File: config.mk
export PLATFORM = ihp-sg13g2
export DESIGN_NAME = board_draw_ctrl
export DESIGN_NICKNAME = d
export VERILOG_FILES = /design/src/rtl/board_draw_ctrl.sv
export SDC_FILE = /design/constraint.sdc
export NUM_CORES = 1
export LEC_CHECK = 0
export BUFFER_PORTS_ARGS = -buffer_cell sg13g2_buf_2
export CORE_MARGIN = 22
export CORE_UTILIZATION = 45
export CTS_CLUSTER_SIZE = 4
export DETAILED_ROUTE_END_ITERATION = 12
export PLACE_DENSITY = 0.73
export SLEW_MARGIN = 15
export SYNTH_ARGS = -nofsm -noshare
export SYNTH_HDL_FRONTEND = slang
export SYNTH_SLANG_ARGS = --single-unit
File: constraint.sdc
create_clock -name clk -period 1.05 [get_ports clk]
set_input_delay 0.21 -clock clk [delete_from_list [all_inputs] [get_ports clk]]
set_output_delay 0.21 -clock clk [all_outputs]
set_load 0.03 [all_outputs]
File: src/rtl/board_draw_ctrl.sv
// Frame sequencer for the 8x8 reversi board renderer: walks every cell, fetches its state
// from sync board RAM and plots a CELL x CELL square (with optional cursor border) to the VGA adapter.
module board_draw_ctrl #(
  parameter int         CELL_LOG2     = 2,
  parameter logic [7:0] X_OFFSET      = 8'd0,
  parameter logic [6:0] Y_OFFSET      = 7'd0,
  parameter logic [2:0] BG_COLOUR     = 3'b010,
  parameter logic [2:0] CURSOR_COLOUR = 3'b100
) (
  input  logic       clk,
  input  logic       resetn,
  input  logic       start,
  input  logic [2:0] cursor_x,
  input  logic [2:0] cursor_y,
  input  logic       cursor_en,
  output logic [5:0] cell_addr,
  input  logic [1:0] cell_data,
  output logic [7:0] vga_x,
  output logic [6:0] vga_y,
  output logic [2:0] vga_colour,
  output logic       plot,
  output logic       busy,
  output logic       done
);
  localparam int            PW   = CELL_LOG2;
  localparam logic [PW-1:0] PMAX = {PW{1'b1}};

  typedef enum logic [2:0] {S_IDLE, S_FETCH, S_WAIT, S_DRAW, S_DONE} state_e;

  state_e        state_q, state_d;
  logic [5:0]    cell_q, cell_d;
  logic [PW-1:0] px_q, px_d, py_q, py_d;
  logic [5:0]    cur_q, cur_d;
  logic          cur_en_q, cur_en_d;
  logic [2:0]    piece_q, piece_d;
  logic [7:0]    x_q, x_d;
  logic [6:0]    y_q, y_d;
  logic [2:0]    col_q, col_d;
  logic          plot_q, plot_d;

  logic          load;
  logic [PW-1:0] ld_px, ld_py;
  logic [2:0]    ld_piece;
  logic          ld_border, cur_hit;

  function automatic logic [2:0] map_colour(input logic [1:0] d);
    case (d)
      2'b11:   return 3'b000;
      2'b10:   return 3'b111;
      default: return BG_COLOUR;
    endcase
  endfunction

  always_comb begin
    state_d  = state_q;
    cell_d   = cell_q;
    px_d     = px_q;
    py_d     = py_q;
    cur_d    = cur_q;
    cur_en_d = cur_en_q;
    piece_d  = piece_q;
    x_d      = x_q;
    y_d      = y_q;
    col_d    = col_q;
    plot_d   = 1'b0;
    load     = 1'b0;
    ld_px    = '0;
    ld_py    = '0;
    ld_piece = piece_q;

    unique case (state_q)
      S_IDLE: if (start) begin
        state_d  = S_FETCH;
        cell_d   = '0;
        cur_d    = {cursor_y, cursor_x};
        cur_en_d = cursor_en;
      end
      S_FETCH: state_d = S_WAIT;
      S_WAIT: begin
        // RAM data is only valid here; pixel 0 goes out on this same edge
        piece_d  = map_colour(cell_data);
        ld_piece = piece_d;
        px_d     = '0;
        py_d     = '0;
        load     = 1'b1;
        state_d  = S_DRAW;
      end
      S_DRAW: begin
        if (px_q == PMAX && py_q == PMAX) begin
          cell_d  = cell_q + 6'd1;
          state_d = (cell_q == 6'd63) ? S_DONE : S_FETCH;
        end else begin
          px_d = px_q + PW'(1);
          if (px_q == PMAX) py_d = py_q + PW'(1);
          load  = 1'b1;
          ld_px = px_d;
          ld_py = py_d;
        end
      end
      S_DONE:  state_d = S_IDLE;
      default: state_d = S_IDLE;
    endcase

    cur_hit   = cur_en_q && (cell_q == cur_q);
    ld_border = (ld_px == '0) || (ld_px == PMAX) || (ld_py == '0) || (ld_py == PMAX);
    if (load) begin
      x_d    = X_OFFSET + (8'(cell_q[2:0]) << PW) + 8'(ld_px);
      y_d    = Y_OFFSET + (7'(cell_q[5:3]) << PW) + 7'(ld_py);
      col_d  = (cur_hit && ld_border) ? CURSOR_COLOUR : ld_piece;
      plot_d = 1'b1;
    end
  end

  always_ff @(posedge clk or negedge resetn) begin
    if (!resetn) begin
      state_q  <= S_IDLE;
      cell_q   <= '0;
      px_q     <= '0;
      py_q     <= '0;
      cur_q    <= '0;
      cur_en_q <= 1'b0;
      piece_q  <= '0;
      x_q      <= '0;
      y_q      <= '0;
      col_q    <= '0;
      plot_q   <= 1'b0;
    end else begin
      state_q  <= state_d;
      cell_q   <= cell_d;
      px_q     <= px_d;
      py_q     <= py_d;
      cur_q    <= cur_d;
      cur_en_q <= cur_en_d;
      piece_q  <= piece_d;
      x_q      <= x_d;
      y_q      <= y_d;
      col_q    <= col_d;
      plot_q   <= plot_d;
    end
  end

  assign cell_addr  = cell_q;
  assign vga_x      = x_q;
  assign vga_y      = y_q;
  assign vga_colour = col_q;
  assign plot       = plot_q;
  assign busy       = (state_q == S_FETCH) || (state_q == S_WAIT) || (state_q == S_DRAW);
  assign done       = (state_q == S_DONE);

endmodule
==> flow_metrics.env, run 1 <==
export IMPL_postLayoutSetupSlackWorst_ns=0.0236
export IMPL_grt_pass1_vias=1245
export IMPL_dieArea_sq_mm=0.0153
export IMPL_drv_fanout=0
export IMPL_synth_cell_types=29
export IMPL_vias_per_cell=5.76
export IMPL_crit_top_cell="buf_1"
export IMPL_grt_overflow=0
export IMPL_cp_slowest_stage_delay_ns=0.22
export IMPL_combPwrFrac=0.344
export IMPL_yosys_warnings=1
export IMPL_p_switching_mw=1.44
export IMPL_layout_common_cells="buf_2, dfrbpq_1, buf_1"
export IMPL_cts_hold_buf=0
export IMPL_slew_viol_final=0
export IMPL_synth_area_leaders="dfrbpq_1, mux2_1, o21ai_1"
export IMPL_hold_start="cursor_x[1]"
export IMPL_synth_comb_area_leader="simple AND/OR/NAND/NOR gates"
export IMPL_start_util=0.476
export IMPL_yosys_area_top_type="dfrbpq_1"
export IMPL_total_power_mw=4.70
export IMPL_ir_drop_mv=7.30
export IMPL_r2r_start="state_q[1]$_DFFE_PN0P_"
export IMPL_nFillCells=322
export IMPL_pwr_share_seq=0.520
export IMPL_regArea_sq_mm=0.00163
export IMPL_pin_count=39
export IMPL_crit_chain="nor2b_2 > buf_1 > nand4_1 > nor3_2 > buf_1 > a21oi_1"
export IMPL_drt_initial_drc_count=104
export IMPL_hold_class="in2reg"
export IMPL_num_antenna_cells=0
export IMPL_yosys_most_used_dff="dfrbpq_1"
export IMPL_netSwitchingFraction=0.307
export IMPL_pre_cts_ws_ns=0.00329
export IMPL_crit_path_end_kind="register"
export IMPL_synth_compound_area_frac=0.0821
export IMPL_drcViolationCount=0
export IMPL_status="finished clean"
export IMPL_synthMuxAreaShare=0.0891
export IMPL_setup_viol=0
export IMPL_via_count=1273
export IMPL_skew_ns=0.00612
export IMPL_hold_violations=0
export IMPL_htreeDepth=3
export IMPL_dp_hpwl_um=4420
export IMPL_period_share=0.978
export IMPL_tapCellCount=0
export IMPL_grt_max_degree=9
export IMPL_whs_path_depth=2
export IMPL_grt_use_total=0.0515
export IMPL_place_congestion=0.541
export IMPL_fin_crit_ns=1.03
export IMPL_critical_path_top_delay_family="simple AND/OR/NAND/NOR gates"
export IMPL_wirelength_um=5780
export IMPL_synth_avg_cell_area_sq_um=19.1
export IMPL_io_buffers=33
export IMPL_min_to="cur_q[1]$_DFFE_PN0P_"
export IMPL_yosys_area_share_simple=0.171
export IMPL_crit_required_ns=1.15
export IMPL_clock_fmax_ghz=0.974
export IMPL_max_cap_viol_count=0
export IMPL_worst_path_max_delay_cell="dfrbpq_2"
export IMPL_synth_top_cell_area_share=0.567
export IMPL_yosysSeqAreaShare=0.567
export IMPL_cts_root_buf="buf_4"
export IMPL_clkPwrFrac=0.136
export IMPL_p_int_mw=3.25
export IMPL_powerDensity_mw_per_mm2=1340
export IMPL_netlist_area_sq_mm=0.00285
export IMPL_die_y_um=124
export IMPL_p_leak_nw=176
export IMPL_clockBufferDepth=2
export IMPL_tritoncts="done"
export IMPL_ys_seq_elements=33
export IMPL_worstReg2RegEnd="vga_colour[1]$_DFFE_PN0P_"
export IMPL_syn_inst=149
export IMPL_final_common_cell="buf_2"
export IMPL_postRouteAntennaNets=0
export IMPL_path_max_fanout=6
export IMPL_synthXorXnorAreaFrac=0.0356
export IMPL_fin_setup_tns_ns=0
export IMPL_nets=228
export IMPL_area_growth_pct=22.7
export IMPL_crit_type="reg2reg"
export IMPL_cts_clk_slew_worst_paths_ns=0.04
export IMPL_dr_pass1_iters=4
export IMPL_wl_per_cell_um=26.2
export IMPL_r2r_cells=6
export IMPL_grt_first_pass_wirelength_um=8580
export IMPL_multi_input_area_sq_mm=0.00111
export IMPL_cts_inserted_buffers=9
export IMPL_cp_start_kind="register"
export IMPL_insertion_delay_ns=0.22
export IMPL_antenna_found_initial=0
export IMPL_row_count=20
export IMPL_arrival_ns=1.13
export IMPL_layout_drive_gt1_share=0.285
export IMPL_fp_dieW_um=124
export IMPL_rrSetupSlack_ns=0.02
export IMPL_path_buf_inv=2
export IMPL_maxSlewHeadroom=0.906
export IMPL_core_area_sq_mm=0.00599
export IMPL_tightest_slew_ns=0.236
export IMPL_cts_sinks=33
export IMPL_rsz0062_at_grt="yes"
==> cells in the mapped netlist, types with 3 or more instances <==
cell and number:
nand2b_1 4, xor2_1 3, nor2_1 11, o21ai_1 14, nand3b_1 3, nand4_1 4
nand3_1 5, inv_1 5, buf_1 5, nand2_1 11, mux2_1 14, a21oi_1 6
dfrbpq_1 33, and2_1 4, nor3_1 4, buf_4 3, xnor2_1 4, a21o_1 3
==> worst max path at each step <==
stage,start,to,slack [ns],cells after the start
2_1_floorplan,vga_y[0]$_DFFE_PN0P_,cell_addr[4]$_DFFE_PN0P_,0.001,7
3_3_place_gp,state_q[2]$_DFFE_PN0P_,vga_colour[2]$_DFFE_PN0P_,0.06,5
5_1_grt,vga_y[0]$_DFFE_PN0P_,cell_addr[5]$_DFFE_PN0P_,-0.03,5
4_1_cts,state_q[1]$_DFFE_PN0P_,cell_addr[5]$_DFFE_PN0P_,0.01,5
3_5_place_dp,state_q[2]$_DFFE_PN0P_,vga_colour[0]$_DFFE_PN0P_,0.003,5
6_report,state_q[1]$_DFFE_PN0P_,vga_colour[1]$_DFFE_PN0P_,0.02,6
==> stage by stage <==
stage | utilization | instance area (sq um) | hold slack [ns] | cells
6_report | 0.585 | 3500 | 0.182 | 221
3_3_place_gp | 0.538 | 3220 | 0.293 | 196
5_1_grt | 0.585 | 3500 | 0.162 | 221
2_1_floorplan | - | 2890 | 0.292 | 153
3_5_place_dp | 0.538 | 3220 | 0.285 | 196
4_1_cts | 0.570 | 3410 | 0.171 | 213
==> state kept, by name (all words and copies together), names as in the netlist <==
| signal | flops |
|---|---|
| cell_addr | 6 |
| vga_colour | 3 |
| vga_y | 5 |
| state_q | 3 |
| vga_x | 5 |
| cur_en_q | 1 |
| plot | 1 |
| piece_q | 3 |
| cur_q | 6 |
==> layout make-up <==
type / instances / share of cell area
Multi-Input combinational cell: 99 / 0.318
Clock inverter: 7 / 0.0109
Sequential cell: 33 / 0.465
Inverter: 6 / 0.0109
Clock buffer: 9 / 0.0373
Tie cell: 5 / 0.0104
Timing Repair Buffer: 62 / 0.148
==> timing repair <==
item | in CTS | in global routing
gates resized for setup | 2 | 9
setup buffers | 1 | 8
endpoints found under the setup margin | 2 | 18
pin swaps | 1 | 8
==> layer usage <==
layer	track usage	wire length, um
Metal2	0.129	3090
Metal3	0.0826	2560
Metal4	0	137
Metal5	0	0
==> worst reg2reg max path: cells and delay by family, from the launching register on <==
family | cells | stage delay, ns
AO/OA/AOI/OAI | 1 | 0.03
buffers and inverters | 2 | 0.20
flip-flops | 1 | 0.22
AND/OR/NAND/NOR | 3 | 0.44
==> power by group through the flow <==
| stage | Sequential [mW] | Combinational (mW) | Clock, mW |
|---|---|---|---|
| after floorplan | 2.73 | 0.744 | 0 |
| after global placement | 2.45 | 1.47 | 0 |
| after detailed placement | 2.46 | 1.52 | 0 |
| after CTS | 2.44 | 1.55 | 0.653 |
| after global routing | 2.47 | 1.73 | 0.704 |
| final | 2.44 | 1.61 | 0.640 |
==> logic make-up after synthesis <==
| family | count (synthesis) |
|---|---|
| buffers and inverters | 16 |
| xor gates and xnor gates | 7 |
| AOI/OAI and AO/OA | 24 |
| DFF | 33 |
| muxes | 14 |
| other | 1 |
| and+or+nand+nor | 54 |
No activity file was read; power rests on OpenSTA's default activity.
==> inputs of run 2 (changes only) <==
Settings changed: BUFFER_PORTS_ARGS -buffer_cell sg13g2_buf_2 to -buffer_cell sg13g2_buf_4.
==> run 2 against run 1 <==
- register-to-register slack better by 0.03 ns
- utilization is 3.0 points higher
- power is 3.1% higher
- first-iteration DRC count is 24% lower
- sequential share of layout area is 2.3 points lower
- sequential cell count stayed put
- hold slack worse by 0.0078 ns
- sequential power hardly changed
- cell area is 5.2% higher
- critical path type unchanged
- largest cell class unchanged
==> flow_metrics.env, run 2 (same netlist as run 1, synthesis figures left out) <==
export IMPL_start_util=0.476
export IMPL_clockBufferDepth=2
export IMPL_grt_pass1_vias=1338
export IMPL_drv_fanout=0
export IMPL_hold_class="in2reg"
export IMPL_max_cap_viol_count=0
export IMPL_place_area_sq_mm=0.00341
export IMPL_dr_pass1_iters=4
export IMPL_pin_count=39
export IMPL_dp_cells=198
export IMPL_vias_per_cell=5.63
export IMPL_antenna_found_initial=0
export IMPL_layout_cells_non_filler=222
export IMPL_cts_inserted_buffers=9
export IMPL_layout_common_cells="buf_4, dfrbpq_1, buf_1"
export IMPL_wl_per_cell_um=24.9
export IMPL_cp_start_kind="register"
export IMPL_drcViolationCount=0
export IMPL_clock_fmax_ghz=1.00
export IMPL_dieArea_sq_mm=0.0153
export IMPL_powerDensity_mw_per_mm2=1310
export IMPL_cts_sinks=33
export IMPL_design_area_sq_mm=0.00368
export IMPL_row_count=20
export IMPL_setup_viol=0
export IMPL_die_y_um=124
export IMPL_arrival_ns=1.10
export IMPL_io_buffers=33
export IMPL_htreeDepth=3
export IMPL_num_antenna_cells=0
export IMPL_p_leak_nw=171
export IMPL_rsz0062_at_grt="no"
export IMPL_grt_use_total=0.0517
export IMPL_hold_violations=0
export IMPL_nets=229
export IMPL_grt_first_pass_wirelength_um=8650
export IMPL_postRouteAntennaNets=0
export IMPL_insertion_delay_ns=0.22
export IMPL_ir_drop_mv=12.1
export IMPL_core_area_sq_mm=0.00599
export IMPL_area_growth_pct=29.1
export IMPL_cts_clk_slew_worst_paths_ns=0.04
export IMPL_fin_util=0.615
export IMPL_drt_initial_drc_count=79
export IMPL_final_common_cell="buf_4"
export IMPL_maxSlewHeadroom=0.913
export IMPL_status="finished clean"
export IMPL_crit_chain="nor2b_2 > nand2_2 > inv_4 > buf_2 > mux2_1"
export IMPL_crit_required_ns=1.15
export IMPL_dp_hpwl_um=4320
export IMPL_worst_path_max_delay_cell="dfrbpq_2"
export IMPL_layout_drive_gt1_share=0.284
export IMPL_crit_type="reg2reg"
export IMPL_path_buf_inv=2
export IMPL_tapCellCount=0
export IMPL_via_count=1250
export IMPL_critical_path_top_delay_family="simple AND/OR/NAND/NOR gates"
export IMPL_place_congestion=0.544
export IMPL_grt_max_degree=9
export IMPL_skew_ns=0.00619
export IMPL_wirelength_um=5530
export IMPL_fin_setup_tns_ns=0
export IMPL_cts_root_buf="buf_4"
export IMPL_fp_dieW_um=124
export IMPL_whs_ns=0.175
export IMPL_grt_overflow=0
export IMPL_cp_slowest_stage_delay_ns=0.22
export IMPL_crit_path_end_kind="register"
export IMPL_slew_viol_final=0
export IMPL_tightest_slew_ns=0.218
export IMPL_period_share=0.951
export IMPL_fin_crit_ns=0.999
export IMPL_nFillCells=303
export IMPL_tritoncts="done"
export IMPL_path_max_fanout=8
==> run 2: final cells by class <==
type	instances	area, sq um	share of cell area
clock inverters	7	38.1	0.0103
inverters	6	38.1	0.0103
repair buffers	63	704	0.191
clock buffers	9	131	0.0355
multi-input cells	99	1110	0.301
flip-flops and latches	33	1630	0.442
tie cells	5	36.3	0.00986
==> run 2: worst reg2reg max path: stages, from the launching register on <==
cell      delay, ns
dfrbpq_2       0.22
nor2b_2        0.18
nand2_2        0.15
inv_4          0.08
buf_2          0.10
mux2_1         0.16
==> run 2: timing repair <==
| action | 4_1_cts | 5_1_grt |
|---|---|---|
| setup endpoints to repair | 0 | 18 |
| hold endpoints to repair | 0 | 0 |
| setup buffers | 0 | 8 |
| hold buffers | 0 | 0 |
| gates resized for setup | 0 | 12 |
==> run 2: metrics by stage <==
step / power [mW] / setup slack, ns
after floorplan: 3.47 / 0.00127
after global placement: 4.08 / 0.0661
after detailed placement: 4.13 / 0.00804
after CTS: 4.79 / 0.00386
after global routing: 5.10 / 0.00261
final: 4.84 / 0.0511
==> run 2: final timing paths <==
check	from	end	slack [ns]	cells past startpoint
worst max-delay path	state_q[1]$_DFFE_PN0P_	vga_y[3]$_DFFE_PN0P_	0.05	5
worst min register to register	state_q[2]$_DFFE_PN0P_	state_q[0]$_DFFE_PN0P_	0.29	1
worst min-delay path	cursor_y[0]	cur_q[3]$_DFFE_PN0P_	0.17	2
min in group asynchronous	resetn	cur_q[3]$_DFFE_PN0P_	0.19	1
worst max register to register	state_q[1]$_DFFE_PN0P_	vga_y[3]$_DFFE_PN0P_	0.05	5
max in group asynchronous	resetn	cur_en_q$_DFFE_PN0P_	0.57	2
==> run 2: routing by layer <==
layer | share of wire | vias to the layer above | wire (um) | global-route usage
Metal5 | 0 | - | 0 | 0
Metal3 | 0.46 | 25 | 2560 | 0.0831
Metal2 | 0.51 | 556 | 2840 | 0.129
Metal4 | 0.022 | 0 | 119 | 0
Metal1 | - | 669 | - | -
==> run 2: power breakdown <==
part	switching, mW	internal [mW]	total, mW
Clock	0.319	0.334	0.653
Combinational	0.941	0.813	1.75
Sequential	0.182	2.25	2.43
Total	1.44	3.40	4.84
==> inputs of run 3 (changes only) <==
Settings changed: MAX_ROUTING_LAYER set to Metal4.
==> run 3 against run 2 <==
- routed wire length up 0.42%
- count of clock-buffer cells in the layout unchanged
- cell count up 0.90%
- sequential power about the same
- register-to-register slack about the same
- clock power down 0.6%
- setup slack worse by 0.014 ns
- global-route usage up 2.0 points
- first-iteration DRC count down 33%
- maximum frequency down 1.4%
- critical path type unchanged
- critical endpoint is now vga_colour[2]$_DFFE_PN0P_
==> flow_metrics.env, run 3 (same netlist as run 1, synthesis figures left out) <==
export IMPL_period_share=0.965
export IMPL_die_y_um=124
export IMPL_postRouteAntennaNets=0
export IMPL_rrSetupSlack_ns=0.04
export IMPL_arrival_ns=1.12
export IMPL_dp_hpwl_um=4320
export IMPL_cts_inserted_buffers=9
export IMPL_nets=231
export IMPL_crit_required_ns=1.16
export IMPL_htreeDepth=3
export IMPL_dr_pass1_iters=4
export IMPL_num_antenna_cells=0
export IMPL_area_growth_pct=29.2
export IMPL_critical_path_top_delay_family="simple AND/OR/NAND/NOR gates"
export IMPL_design_area_sq_mm=0.00369
export IMPL_path_max_fanout=6
export IMPL_drt_initial_drc_count=53
export IMPL_ir_drop_mv=7.45
export IMPL_final_common_cell="buf_4"
export IMPL_cts_sinks=33
export IMPL_crit_type="reg2reg"
export IMPL_slew_viol_final=0
export IMPL_r2r_start="state_q[1]$_DFFE_PN0P_"
export IMPL_crit_end="vga_colour[2]$_DFFE_PN0P_"
export IMPL_fp_dieW_um=124
export IMPL_p_leak_nw=171
export IMPL_max_cap_viol_count=0
export IMPL_hold_violations=0
export IMPL_wl_metal4_um=123
export IMPL_crit_chain="nor2b_2 > buf_2 > nand2_2 > a21o_1 > mux2_1 > or2_1"
export IMPL_whs_ns=0.180
export IMPL_setup_viol=0
export IMPL_hold_class="in2reg"
export IMPL_crit_cells=6
export IMPL_place_area_sq_mm=0.00341
export IMPL_grt_max_degree=9
export IMPL_tapCellCount=0
export IMPL_cp_start_kind="register"
export IMPL_dr_max_layer_used="Metal4"
export IMPL_via_count=1272
export IMPL_cts_hold_buf=0
export IMPL_grt_overflow=0
export IMPL_critPathLaunch="state_q[1]$_DFFE_PN0P_"
export IMPL_row_count=20
export IMPL_hold_start="cursor_y[0]"
export IMPL_tritoncts="done"
export IMPL_wl_metal2_um=2840
export IMPL_drv_fanout=0
export IMPL_place_congestion=0.677
export IMPL_wl_per_cell_um=24.8
export IMPL_fin_crit_ns=1.01
export IMPL_layout_drive_gt1_share=0.268
export IMPL_antenna_found_initial=0
export IMPL_cts_root_buf="buf_4"
export IMPL_clkPwrFrac=0.134
export IMPL_grt_use_total=0.0721
export IMPL_path_buf_inv=1
export IMPL_status="finished clean"
export IMPL_metal3_length_um=2590
export IMPL_insertion_delay_ns=0.22
export IMPL_crit_path_end_kind="register"
export IMPL_cts_clk_slew_worst_paths_ns=0.04
export IMPL_grt_pass1_vias=1347
export IMPL_drcViolationCount=0
export IMPL_maxSlewHeadroom=0.914
export IMPL_skew_ns=0.00675
export IMPL_dieArea_sq_mm=0.0153
export IMPL_layout_common_cells="buf_4, buf_1, dfrbpq_1"
export IMPL_tightest_slew_ns=0.215
export IMPL_clockBufferDepth=2
export IMPL_core_area_sq_mm=0.00599
export IMPL_r2r_cells=6
export IMPL_fin_setup_tns_ns=0
export IMPL_pwr_share_seq=0.503
export IMPL_powerDensity_mw_per_mm2=1310
export IMPL_start_util=0.476
export IMPL_rsz0062_at_grt="yes"
export IMPL_p_int_mw=3.39
export IMPL_vias_per_cell=5.68
export IMPL_grt_first_pass_wirelength_um=8680
export IMPL_wirelength_um=5550
export IMPL_netSwitchingFraction=0.299
export IMPL_combPwrFrac=0.363
export IMPL_clock_fmax_ghz=0.987
export IMPL_pin_count=39
export IMPL_worst_path_max_delay_cell="dfrbpq_2"
export IMPL_worstReg2RegEnd="vga_colour[2]$_DFFE_PN0P_"
export IMPL_p_switching_mw=1.45
export IMPL_cp_slowest_stage_delay_ns=0.22
export IMPL_io_buffers=33
run 3: cell types whose count changed in the layout (fill, tap and decap cells not counted), sizes merged:
| cell | delta |
|---|---|
| buf | +2 |
run 3: layer usage:
| layer | up-vias | GRT usage |
|---|---|---|
| Metal1 | 673 | - |
| Metal2 | 572 | 0.125 |
| Metal3 | 27 | 0.0861 |
| Metal4 | 0 | 0 |
| Metal5 | - | - |
run 3: worst min-delay path by stage:
stage / endpoint / slack, ns / depth (start not counted)
final: cur_q[3]$_DFFE_PN0P_ / 0.18 / 2
after global routing: cur_q[3]$_DFFE_PN0P_ / 0.16 / 2
after floorplan: piece_q[2]$_DFF_PN0_ / 0.29 / 1
after global placement: vga_y[2]$_DFFE_PN0P_ / 0.28 / 2
after detailed placement: vga_y[2]$_DFFE_PN0P_ / 0.29 / 2
after CTS: cur_q[3]$_DFFE_PN0P_ / 0.17 / 2
run 3: worst register-to-register path, stage by stage, from the launching register on:
cell and delay, ns:
dfrbpq_2 0.22, nor2b_2 0.15, buf_2 0.11, nand2_2 0.08, a21o_1 0.14, mux2_1 0.11, or2_1 0.10
run 3: cell type report:
type                            count  area [sq um]
Clock inverter                      7          38.1
Fill cell                         300          2300
Multi-Input combinational cell     99          1100
Sequential cell                    33          1630
Tie cell                            5          36.3
Timing Repair Buffer               65           715
Clock buffer                        9           131
Inverter                            6          38.1
run 3: repair_timing:
item | 4_1_cts | 5_1_grt
endpoints found under the setup margin | 0 | 18
resized for setup | 0 | 8
setup buffers | 0 | 10
run 3: through the flow:
step,setup slack (ns),instances,util,total power [mW]
6_report,0.0373,224,0.615,4.84
3_3_place_gp,0.0661,198,0.570,4.08
4_1_cts,0.00386,214,0.598,4.79
2_1_floorplan,0.00127,153,-,3.47
5_1_grt,-0.0455,224,0.615,5.10
3_5_place_dp,0.00804,198,0.570,4.13
run 3: power by group through the flow:
stage	registers [mW]	logic [mW]	clock network (mW)
floorplan	2.73	0.744	0
global placement	2.44	1.64	0
detailed placement	2.46	1.67	0
CTS	2.44	1.68	0.668
global route	2.47	1.91	0.731
finish	2.44	1.76	0.649
